$ cat config.mk
export PLATFORM = ihp-sg13g2
export DESIGN_NAME = alu_serial_rx
export DESIGN_NICKNAME = d
export VERILOG_FILES = /design/src/rtl/alu_serial_rx.sv
export SDC_FILE = /design/constraint.sdc
export NUM_CORES = 1
export LEC_CHECK = 0
export ABC_AREA = 1
export BUFFER_PORTS_ARGS = -buffer_cell sg13g2_buf_2
export CAP_MARGIN = 20
export CORE_ASPECT_RATIO = 0.5
export CORE_MARGIN = 17
export CORE_UTILIZATION = 42
export DETAILED_ROUTE_END_ITERATION = 12
export MAX_ROUTING_LAYER = Metal4
export SYNTH_ARGS = -nofsm -noshare
export SYNTH_HDL_FRONTEND = slang
export SYNTH_SLANG_ARGS = --single-unit
$ cat constraint.sdc
create_clock -name clk -period 4.3 [get_ports clk]
set_input_delay 0 -clock clk [delete_from_list [all_inputs] [get_ports clk]]
set_output_delay 0 -clock clk [all_outputs]
set_load 0.005 [all_outputs]
$ cat src/rtl/alu_serial_rx.sv
// alu_serial_rx: single-wire command receiver in front of the ALU core.
// Collects 11-bit packets (start, type, 8 payload bits MSB first, stop),
// assembles eight DATA bytes into operands B then A, and on the closing CTL
// packet checks byte count, CRC-4 and opcode before presenting one command.
module alu_serial_rx (
  input  logic        clk,
  input  logic        rst,
  input  logic        sin,
  output logic [31:0] a_o,
  output logic [31:0] b_o,
  output logic [2:0]  op_o,
  output logic        valid_o,
  output logic        err_o,
  output logic [2:0]  err_flags_o
);

  // Opcodes the core accepts (operation_t encoding).
  localparam logic [2:0] AND_OP = 3'b000;
  localparam logic [2:0] OR_OP  = 3'b001;
  localparam logic [2:0] ADD_OP = 3'b100;
  localparam logic [2:0] SUB_OP = 3'b101;

  typedef enum logic [2:0] {
    S_IDLE    = 3'd0,
    S_TYPE    = 3'd1,
    S_PAYLOAD = 3'd2,
    S_STOP    = 3'd3,
    S_RESYNC  = 3'd4
  } state_t;

  state_t      state_q,    state_d;
  logic        type_q,     type_d;
  logic [2:0]  bit_cnt_q,  bit_cnt_d;
  logic [7:0]  payload_q,  payload_d;
  logic [3:0]  data_cnt_q, data_cnt_d;
  logic [63:0] byte_buf_q, byte_buf_d;
  logic [31:0] a_q,        a_d;
  logic [31:0] b_q,        b_d;
  logic [2:0]  op_q,       op_d;
  logic        valid_q,    valid_d;
  logic        err_q,      err_d;
  logic [2:0]  flags_q,    flags_d;

  // CRC-4, x^4+x+1, init 0, MSB first, shifted one message bit at a time.
  function automatic logic [3:0] crc4(input logic [67:0] msg);
    logic [3:0] c;
    logic       fb;
    c = 4'b0000;
    for (int i = 67; i >= 0; i--) begin
      fb = c[3] ^ msg[i];
      c  = {c[2:0], 1'b0} ^ (fb ? 4'b0011 : 4'b0000);
    end
    return c;
  endfunction

  logic [2:0] ctl_op;
  logic [3:0] ctl_crc;
  logic       crc_ok;
  logic       op_ok;

  assign ctl_op  = payload_q[6:4];
  assign ctl_crc = payload_q[3:0];
  assign crc_ok  = (crc4({byte_buf_q, 1'b1, ctl_op}) == ctl_crc);
  assign op_ok   = (ctl_op == AND_OP) || (ctl_op == OR_OP) ||
                   (ctl_op == ADD_OP) || (ctl_op == SUB_OP);

  // State register: every flop of the receiver, cleared immediately on reset.
  always_ff @(posedge clk or posedge rst) begin
    if (rst) begin
      state_q    <= S_IDLE;
      type_q     <= 1'b0;
      bit_cnt_q  <= 3'd0;
      payload_q  <= 8'd0;
      data_cnt_q <= 4'd0;
      byte_buf_q <= 64'd0;
      a_q        <= 32'd0;
      b_q        <= 32'd0;
      op_q       <= 3'd0;
      valid_q    <= 1'b0;
      err_q      <= 1'b0;
      flags_q    <= 3'd0;
    end else begin
      state_q    <= state_d;
      type_q     <= type_d;
      bit_cnt_q  <= bit_cnt_d;
      payload_q  <= payload_d;
      data_cnt_q <= data_cnt_d;
      byte_buf_q <= byte_buf_d;
      a_q        <= a_d;
      b_q        <= b_d;
      op_q       <= op_d;
      valid_q    <= valid_d;
      err_q      <= err_d;
      flags_q    <= flags_d;
    end
  end

  // Next-state logic: packet framing plus the per-packet shift/bit counter.
  always_comb begin
    state_d   = state_q;
    type_d    = type_q;
    bit_cnt_d = bit_cnt_q;
    payload_d = payload_q;
    unique case (state_q)
      S_IDLE: begin
        if (!sin) state_d = S_TYPE;
      end
      S_TYPE: begin
        type_d    = sin;
        bit_cnt_d = 3'd0;
        state_d   = S_PAYLOAD;
      end
      S_PAYLOAD: begin
        payload_d = {payload_q[6:0], sin};
        bit_cnt_d = bit_cnt_q + 3'd1;
        if (bit_cnt_q == 3'd7) state_d = S_STOP;
      end
      S_STOP: begin
        // A good stop bit returns straight to IDLE so a start bit may follow
        // with no idle gap; a bad one waits for the line to go high first.
        state_d = sin ? S_IDLE : S_RESYNC;
      end
      S_RESYNC: begin
        if (sin) state_d = S_IDLE;
      end
      default: state_d = S_IDLE;
    endcase
  end

  // Output logic: byte collection, command evaluation and the result pulses.
  always_comb begin
    data_cnt_d = data_cnt_q;
    byte_buf_d = byte_buf_q;
    a_d        = a_q;
    b_d        = b_q;
    op_d       = op_q;
    valid_d    = 1'b0;
    err_d      = 1'b0;
    flags_d    = 3'b000;
    if (state_q == S_STOP) begin
      if (!sin) begin
        // Framing error: the partial command is abandoned.
        err_d      = 1'b1;
        flags_d    = 3'b100;
        data_cnt_d = 4'd0;
      end else if (!type_q) begin
        // Only the first eight bytes are kept; the counter stops at 9 so an
        // overlong command still reads as "not eight".
        if (data_cnt_q < 4'd8) byte_buf_d = {byte_buf_q[55:0], payload_q};
        if (data_cnt_q != 4'd9) data_cnt_d = data_cnt_q + 4'd1;
      end else begin
        data_cnt_d = 4'd0;
        if (data_cnt_q != 4'd8) begin
          err_d   = 1'b1;
          flags_d = 3'b100;
        end else if (!crc_ok || !op_ok) begin
          err_d   = 1'b1;
          flags_d = {1'b0, !crc_ok, !op_ok};
        end else begin
          b_d     = byte_buf_q[63:32];
          a_d     = byte_buf_q[31:0];
          op_d    = ctl_op;
          valid_d = 1'b1;
        end
      end
    end
  end

  assign a_o         = a_q;
  assign b_o         = b_q;
  assign op_o        = op_q;
  assign valid_o     = valid_q;
  assign err_o       = err_q;
  assign err_flags_o = flags_q;

endmodule

==> impl_metrics.json, run 1 <==
{
  "status": "finished with violations",
  "failed_checks": "fanout limit, setup timing",
  "htreeDepth": 5,
  "die_w_um": 309.9,
  "final_cell_mix": "nand2_1, nand3_1, buf_1, dfrbpq_1, nand2_2",
  "min_period_over_period": 1.155,
  "slowest_stage": "dfrbpq_2",
  "critPathBufInv": 7,
  "worst_pin_slew_ns": 0.4222,
  "pin_count": 75,
  "crit_top_cell": "nand2_2",
  "diodes": 0,
  "wl_metal3_mm": 12.96,
  "synth_area_um2": 15980,
  "grt.overflow.total": 0,
  "die_y_um": 172.0,
  "min_period_ns": 4.968,
  "grt_pass1_wl_mm": 50.26,
  "taps": 0,
  "drc": 0,
  "first_global_vias": 8156,
  "ys_types": 28,
  "rsz0062_at_grt": "true",
  "yosysWarnings": 1,
  "cts_sinks": 155,
  "cts_tree": "built",
  "cts_root_buffer": "buf_8",
  "slew_violations": 0,
  "synth-seq-cells": 155,
  "wirelength_mm": 30.70,
  "fin_ws_ns": -0.6682,
  "grt_antenna_before_repair": 0,
  "fmax_ghz": 0.2013,
  "nets": 1372,
  "finish.instance_area_um2": 19380,
  "placed_area_um2": 17310,
  "wl_per_cell_um": 22.37,
  "clkTransAtPathRegs_ns": 0.03,
  "place_congestion": 0.5795,
  "hold_ws_ns": 0.1540,
  "relSlewSlack": 0.8316,
  "start_kind": "register",
  "fillCellCount": 2107,
  "multiInputGateArea_um2": 7459,
  "fin_cells": 1372,
  "rows": 35,
  "crit_family": "simple AND/OR/NAND/NOR gates",
  "placed_cells": 1285,
  "drv_fanout": 1,
  "cp_slowest_stage_delay_ns": 0.21,
  "hold_class": "in2async",
  "ant_nets": 0,
  "layout.area.seq_um2": 7601,
  "syn_inst": 1103,
  "critPathKind": "reg2reg",
  "clockBufferDepth": 3,
  "viasPerCell": 5.690,
  "finalHoldViolCount": 0,
  "syn2layout_area_growth_pct": 21.26,
  "syn_area_per_cell_um2": 14.49,
  "critPathMaxFanout": 8,
  "grtUsageTotal": 0.1069,
  "grt_max_degree": 17,
  "layout_commonest_cell": "nand2_1",
  "drt_iter0_markers": 317,
  "synth_seq_area_share": 0.4750,
  "worstSkewPairLatency_ns": 0.37,
  "dr.pass1.iters": 4,
  "arrival_ns": 5.21,
  "vias": 7806,
  "die_area_um2": 53290,
  "end_kind": "register",
  "cts_inserted_buffers": 49,
  "setup_violations": 70,
  "dpl.hpwl_mm": 23.41,
  "critPathRequiredTime_ns": 4.54,
  "synth_nets": 1106,
  "start_util": 0.4385,
  "clock_skew_ns": 0.008115,
  "io_buffers": 74,
  "drive_above_1_share": 0.2143,
  "reg2reg_setup_slack_ns": -0.67,
  "wl_metal2_mm": 16.87,
  "cap_violations": 0,
  "wl_metal4_um": 863,
  "core_area_um2": 36450
}
-- final timing paths --
check	cells after the start	end	start
worst min register to register	1	op_o[1]$_DFFE_PP0P_	op_o[1]$_DFFE_PP0P_
min in group clk	4	payload_q[0]$_DFFE_PP0P_	sin
worst max-delay path	51	a_o[31]$_DFFE_PP0P_	byte_buf_q[62]$_DFFE_PP0P_
worst min-delay path	3	b_o[5]$_DFFE_PP0P_	rst
worst max register to register	51	a_o[31]$_DFFE_PP0P_	byte_buf_q[62]$_DFFE_PP0P_
max in group asynchronous	6	a_o[11]$_DFFE_PP0P_	rst
-- Yosys cell counts --
library cell,number,area share
inv_2,1,0.00045
buf_4,10,0.0091
o21ai_1,64,0.036
nand2b_1,8,0.0045
buf_1,22,0.010
nor2_1,26,0.012
and3_1,2,0.0016
dfrbpq_1,155,0.48
nand2_1,375,0.17
buf_8,12,0.018
nand2_2,77,0.052
buf_16,1,0.0028
xnor2_1,60,0.054
nand2b_2,2,0.0018
nor4_1,1,0.00068
nand4_1,1,0.00068
xor2_1,14,0.013
and2_1,1,0.00057
nand3_1,157,0.089
a22oi_1,1,0.00068
nor2b_1,3,0.0017
buf_2,4,0.0023
mux2_1,1,0.0011
or2_1,1,0.00057
nor3_2,1,0.0010
a21oi_1,21,0.012
inv_1,79,0.027
nor3_1,3,0.0017
-- tightest hold or removal path, delay by kind of cell --
family,cells,cell delay [ns]
buf+inv,3,0.39
-- area by class of cell --
cell class | count | area share
inverters | 80 | 0.02275
multi-input cells | 819 | 0.3848
clock inverters | 5 | 0.001404
repair buffers | 264 | 0.1213
clock buffers | 49 | 0.07760
flip-flops and latches | 155 | 0.3921
-- sequential cells by signal, indices dropped and copies added (netlist names) --
signal / cells
a_o: 32
b_o: 32
bit_cnt_q: 3
byte_buf_q: 64
data_cnt_q: 4
err_flags_o: 3
err_o: 1
op_o: 3
payload_q: 8
state_q: 3
type_q: 1
valid_o: 1
-- what timing repair did --
item | 4_1_cts | 5_1_grt
setup buffers | 26 | 7
hold buffers | 1 | 0
hold endpoints to repair | 4 | 0
pin swaps | 71 | 46
resized for setup | 51 | 21
setup endpoints to repair | 70 | 70
-- per-layer routing --
metal | share of wire | global-route usage
Metal5 | 0 | -
Metal2 | 0.55 | 0.1957
Metal3 | 0.42 | 0.1190
Metal4 | 0.028 | 0.001833
-- cell families (layout without fill, tap and decap cells) --
kind of cell / Yosys count / after routing / synth area share
and+or+nand+nor: 658 / 658 / 0.3385
DFF: 155 / 155 / 0.4750
buffers and inverters: 129 / 398 / 0.06924
AOI/OAI and AO/OA: 86 / 86 / 0.04892
xor gates and xnor gates: 74 / 74 / 0.06720
muxes: 1 / 1 / 0.001135
-- per-stage QoR --
step           worst slack (ns)  setup TNS [ns]    util
6_report                -0.6682          -43.78  0.5318
5_1_grt                  -1.166          -78.47  0.5318
4_1_cts                 -0.6078          -39.30  0.5276
3_5_place_dp            -0.7176          -44.76  0.4750
3_3_place_gp            -0.5483          -34.62  0.4750
2_1_floorplan           0.06320               0       -
Power of run 1 is not shown: default switching activity piles up to over one toggle a cycle in this logic, so the estimate is an artifact.
==> run 2, diff against run 1 <==
--- a/config.mk
+++ b/config.mk
@@ -10,9 +10,9 @@
 export CAP_MARGIN = 20
 export CORE_ASPECT_RATIO = 0.5
 export CORE_MARGIN = 17
-export CORE_UTILIZATION = 42
+export CORE_UTILIZATION = 45
 export DETAILED_ROUTE_END_ITERATION = 12
-export MAX_ROUTING_LAYER = Metal4
+export PLACE_DENSITY = 0.67
 export SYNTH_ARGS = -nofsm -noshare
 export SYNTH_HDL_FRONTEND = slang
 export SYNTH_SLANG_ARGS = --single-unit
==> run 2 against run 1 <==
- the run still ends with fanout limit, setup timing unresolved
- hold slack gained 0.046 ns
- cell area up 3.4%
- fmax fell by 2.5%
- worst setup slack got worse by 0.13 ns
- die area shrank 5.7%
- cell count fell by 0.44%
- critical path type unchanged
- critical endpoint is now b_o[23]$_DFFE_PP0P_
==> impl_metrics.json, run 2 (synthesis gave the netlist of run 1 again) <==
{
  "dr.pass1.iters": 5,
  "rows": 34,
  "multiInputGateArea_um2": 7711,
  "viasPerCell": 5.754,
  "fmax_ghz": 0.1963,
  "grt_max_degree": 17,
  "grt_pass1_wl_mm": 49.06,
  "fin_ws_ns": -0.7953,
  "layout_commonest_cell": "nand2_1",
  "reg2reg_setup_slack_ns": -0.80,
  "first_global_vias": 7965,
  "clock_skew_ns": 0.009278,
  "drive_above_1_share": 0.2643,
  "die_y_um": 167.3,
  "drv_fanout": 1,
  "pin_count": 75,
  "largest_reg_flops": 64,
  "grt.overflow.total": 0,
  "critPathMaxFanout": 8,
  "die_area_um2": 50270,
  "arrival_ns": 5.35,
  "worst_pin_slew_ns": 0.4383,
  "slowest_stage": "dfrbpq_1",
  "nets": 1366,
  "regMostFlops": "byte_buf_q",
  "drt_iter0_markers": 447,
  "fin_cells": 1366,
  "drc": 0,
  "place_congestion": 0.4613,
  "min_period_over_period": 1.185,
  "clockBufferDepth": 3,
  "cts_sinks": 155,
  "syn2layout_area_growth_pct": 25.41,
  "cts_root_buffer": "buf_8",
  "setup_violations": 70,
  "holdCritStartpoint": "sin",
  "wirelength_mm": 30.27,
  "relSlewSlack": 0.8252,
  "cp_slowest_stage_delay_ns": 0.20,
  "taps": 0,
  "worstSkewPairLatency_ns": 0.37,
  "layout.area.seq_um2": 7601,
  "die_w_um": 300.5,
  "wl_per_cell_um": 22.16,
  "min_period_ns": 5.095,
  "io_buffers": 74,
  "grt_antenna_before_repair": 0,
  "fillCellCount": 1833,
  "htreeDepth": 5,
  "slew_violations": 0,
  "dpl.hpwl_mm": 22.69,
  "hold_class": "in2reg",
  "start_kind": "register",
  "cts_inserted_buffers": 49,
  "critPathRequiredTime_ns": 4.55,
  "reg2reg_from": "byte_buf_q[60]$_DFFE_PP0P_",
  "placed_cells": 1286,
  "core_area_um2": 34180,
  "cts_tree": "built",
  "start_util": 0.4677,
  "ant_nets": 0,
  "grtUsageTotal": 0.07877,
  "finalHoldViolCount": 0,
  "final_cell_mix": "nand2_1, nand2_2, nand3_1, dfrbpq_1, buf_1",
  "failed_checks": "fanout limit, setup timing",
  "critPathKind": "reg2reg",
  "status": "finished with violations",
  "diodes": 0,
  "rsz0062_at_grt": "true",
  "crit_top_cell": "nand2_2",
  "clkTransAtPathRegs_ns": 0.03,
  "cap_violations": 0,
  "vias": 7860,
  "critPathLaunch": "byte_buf_q[60]$_DFFE_PP0P_",
  "end_kind": "register"
}
-- run 2: cell types whose count changed in the layout (fill, tap and decap cells not counted), moves of 2 or more --
| cell | delta |
|---|---|
| buf_16 | +15 |
| inv_2 | -3 |
| buf_1 | -7 |
| nand2_1 | -67 |
| inv_1 | +2 |
| nand2_2 | +67 |
| buf_2 | -4 |
| buf_4 | -6 |
| buf_8 | -5 |
-- run 2: routing by layer --
layer	routed length (µm)	GRT usage
Metal2	17050	0.2027
Metal3	12280	0.1201
Metal4	902	0.0006797
Metal5	48	0
-- run 2: through the flow --
step                  util  setup slack (ns)  instance area [µm²]  hold WS, ns  TNS, ns
finish              0.5866           -0.7953                20050       0.2001   -53.17
global placement    0.5071           -0.5233                17330       0.1931   -33.41
detailed placement  0.5071           -0.7054                17330       0.1965   -45.90
global route        0.5866            -1.223                20050       0.1991   -82.89
floorplan                -           0.06320                15980      0.09939        0
CTS                 0.5701           -0.5508                19480       0.1776   -36.68
-- run 2: worst max-delay path: cells and delay by family, from the launching register on --
family	cells	cell delay, ns
buf+inv	7	0.74
simple gates	33	2.51
xor+xnor	10	1.50
flops	1	0.20
-- run 2: timing repair --
| item | CTS | global route |
|---|---|---|
| setup endpoints to repair | 70 | 70 |
| gates resized for setup | 79 | 94 |
| hold endpoints to repair | 10 | 0 |
| pin swaps | 53 | 47 |
| setup buffers | 20 | 7 |
| hold buffers | 2 | 0 |
-- run 2: path summary, 6_finish.rpt --
| path | end | depth (start not counted) |
|---|---|---|
| worst max-delay path | b_o[23]$_DFFE_PP0P_ | 50 |
| worst min-delay path | payload_q[0]$_DFFE_PP0P_ | 4 |
| worst max register to register | b_o[23]$_DFFE_PP0P_ | 50 |
| worst min register to register | op_o[1]$_DFFE_PP0P_ | 1 |
| max in group asynchronous | a_o[2]$_DFFE_PP0P_ | 8 |
| min in group asynchronous | b_o[1]$_DFFE_PP0P_ | 3 |
-- run 2: cell type report --
cell class / instances / share of cell area
Multi-Input combinational cell: 819 / 0.3847
Sequential cell: 155 / 0.3791
Timing Repair Buffer: 258 / 0.1375
Clock buffer: 49 / 0.07503
Inverter: 80 / 0.02235
Clock inverter: 5 / 0.001358
Power of run 2 is left out for the same reason.
==> run 3, diff against run 2 <==
--- a/config.mk
+++ b/config.mk
@@ -12,7 +12,8 @@
 export CORE_MARGIN = 17
 export CORE_UTILIZATION = 45
 export DETAILED_ROUTE_END_ITERATION = 12
-export PLACE_DENSITY = 0.67
+export PLACE_DENSITY = 0.73
+export SLEW_MARGIN = 20
 export SYNTH_ARGS = -nofsm -noshare
 export SYNTH_HDL_FRONTEND = slang
 export SYNTH_SLANG_ARGS = --single-unit
==> run 3 against run 2 <==
- the run still ends with fanout limit, setup timing unresolved
- first-iteration DRC count is 25% higher
- sequential cell count stayed put
- register-to-register slack worse by 0.14 ns
- critical endpoint is now a_o[8]$_DFFE_PP0P_
- sequential share of layout area is 0.39 points lower
- count of clock-buffer cells in the layout stayed put
- cell count is 2.3% higher
- clock skew is 0.0021 ns lower
- cell area is 0.99% higher
- non-clock buffer count is 31 higher
- die area stayed put
==> impl_metrics.json, run 3 (synthesis gave the netlist of run 1 again) <==
{
  "final_cell_mix": "nand2_1, nand2_2, buf_1, nand3_1, dfrbpq_1",
  "wl_per_cell_um": 23.45,
  "die_w_um": 300.5,
  "dpl.hpwl_mm": 23.43,
  "grt_max_degree": 17,
  "holdCritStartpoint": "sin",
  "regMostFlops": "byte_buf_q",
  "reg2reg_from": "byte_buf_q[62]$_DFFE_PP0P_",
  "htreeDepth": 5,
  "viasPerCell": 5.950,
  "largest_reg_flops": 64,
  "start_util": 0.4677,
  "die_area_um2": 50270,
  "relSlewSlack": 0.8312,
  "finalHoldViolCount": 0,
  "fin_ws_ns": -0.9350,
  "clock_skew_ns": 0.007201,
  "wl_metal3_mm": 12.77,
  "critPathRequiredTime_ns": 4.55,
  "critPathKind": "reg2reg",
  "critPathLaunch": "byte_buf_q[62]$_DFFE_PP0P_",
  "end_kind": "register",
  "ant_nets": 0,
  "cts_root_buffer": "buf_8",
  "slowest_stage": "dfrbpq_2",
  "layout_commonest_cell": "nand2_1",
  "grt_pass1_wl_mm": 52.11,
  "hold_class": "in2reg",
  "syn2layout_area_growth_pct": 26.65,
  "critPathMaxFanout": 8,
  "nets": 1397,
  "vias": 8312,
  "core_area_um2": 34180,
  "io_buffers": 74,
  "slew_violations": 0,
  "worstSkewPairLatency_ns": 0.37,
  "cap_violations": 0,
  "fmax_ghz": 0.1910,
  "wl_metal4_mm": 1.890,
  "cts_tree": "built",
  "wirelength_mm": 32.76,
  "die_y_um": 167.3,
  "status": "finished with violations",
  "pin_count": 75,
  "failed_checks": "fanout limit, setup timing",
  "grt.overflow.total": 0,
  "rsz0062_at_grt": "true",
  "worst_pin_slew_ns": 0.4233,
  "drt_iter0_markers": 560,
  "drive_above_1_share": 0.2555,
  "dp_worst_setup_slack_ns": -0.7240,
  "taps": 0,
  "clkTransAtPathRegs_ns": 0.03,
  "arrival_ns": 5.48,
  "place_congestion": 0.4634,
  "drv_fanout": 1,
  "clockBufferDepth": 3,
  "cp_slowest_stage_delay_ns": 0.22,
  "cts_sinks": 155,
  "cts_inserted_buffers": 49,
  "grt_antenna_before_repair": 0,
  "wl_metal2_mm": 18.11,
  "min_period_ns": 5.235,
  "min_period_over_period": 1.217,
  "drc": 0,
  "rows": 34,
  "grtUsageTotal": 0.08389,
  "diodes": 0,
  "setup_violations": 70,
  "dr.pass1.iters": 5,
  "crit_top_cell": "nand2_2",
  "start_kind": "register",
  "reg2reg_setup_slack_ns": -0.94,
  "first_global_vias": 8102,
  "final_util": 0.5924
}
==> run 3: cell count changes in the layout (fill, tap and decap cells not counted), moves of 2 or more <==
| cell | before | now |
|---|---|---|
| inv_2 | 0 | 2 |
| dfrbpq_1 | 151 | 153 |
| dfrbpq_2 | 4 | 2 |
| buf_4 | 1 | 3 |
| buf_16 | 31 | 27 |
| buf_8 | 41 | 51 |
| nand2_2 | 190 | 180 |
| nand2_1 | 262 | 272 |
| buf_1 | 146 | 169 |
==> run 3: final cells by class <==
cell class              instances  area [µm²]
repair buffers                289        3006
clock inverters                 5       27.22
clock buffers                  49        1504
flip-flops and latches        155        7597
inverters                      80       439.1
multi-input cells             819        7671
fillers                      1750       13930
==> run 3: per-stage QoR <==
step                      hold slack, ns  setup TNS (ns)  cell area [µm²]  std cells
after global placement            0.1901          -32.95            17320       1289
final                             0.1969          -63.02            20250       1397
after detailed placement          0.1944          -46.11            17320       1289
after floorplan                  0.09939               0            15980       1103
after CTS                         0.1803          -43.22            19950       1379
after global routing              0.1814          -89.42            20250       1397
==> run 3: path summary, 6_finish.rpt <==
check	end	depth (start not counted)
worst max-delay path	a_o[8]$_DFFE_PP0P_	53
max in group asynchronous	a_o[6]$_DFFE_PP0P_	8
min in group asynchronous	b_o[9]$_DFFE_PP0P_	3
worst min register to register	op_o[1]$_DFFE_PP0P_	1
worst min-delay path	payload_q[0]$_DFFE_PP0P_	4
worst max register to register	a_o[8]$_DFFE_PP0P_	53
==> run 3: per-layer routing <==
layer,vias up,global-route usage,part of all wire
Metal5,-,0,0
Metal4,0,0.001869,0.058
Metal3,311,0.1182,0.39
Metal2,3766,0.2268,0.55
Metal1,4235,-,-
==> run 3: critical path: cells and delay by family, from the launching register on <==
kind	cells	cell delay (ns)
simple gates	36	2.90
flops	1	0.22
buf+inv	9	0.82
xor+xnor	8	1.20
==> run 3: what timing repair did <==
action / in CTS / in global routing
pin swaps: 61 / 69
hold endpoints to repair: 8 / 0
setup endpoints to repair: 70 / 70
setup buffers: 40 / 18
hold buffers: 2 / 0
resized for setup: 139 / 30
Power of run 3 is left out for the same reason.
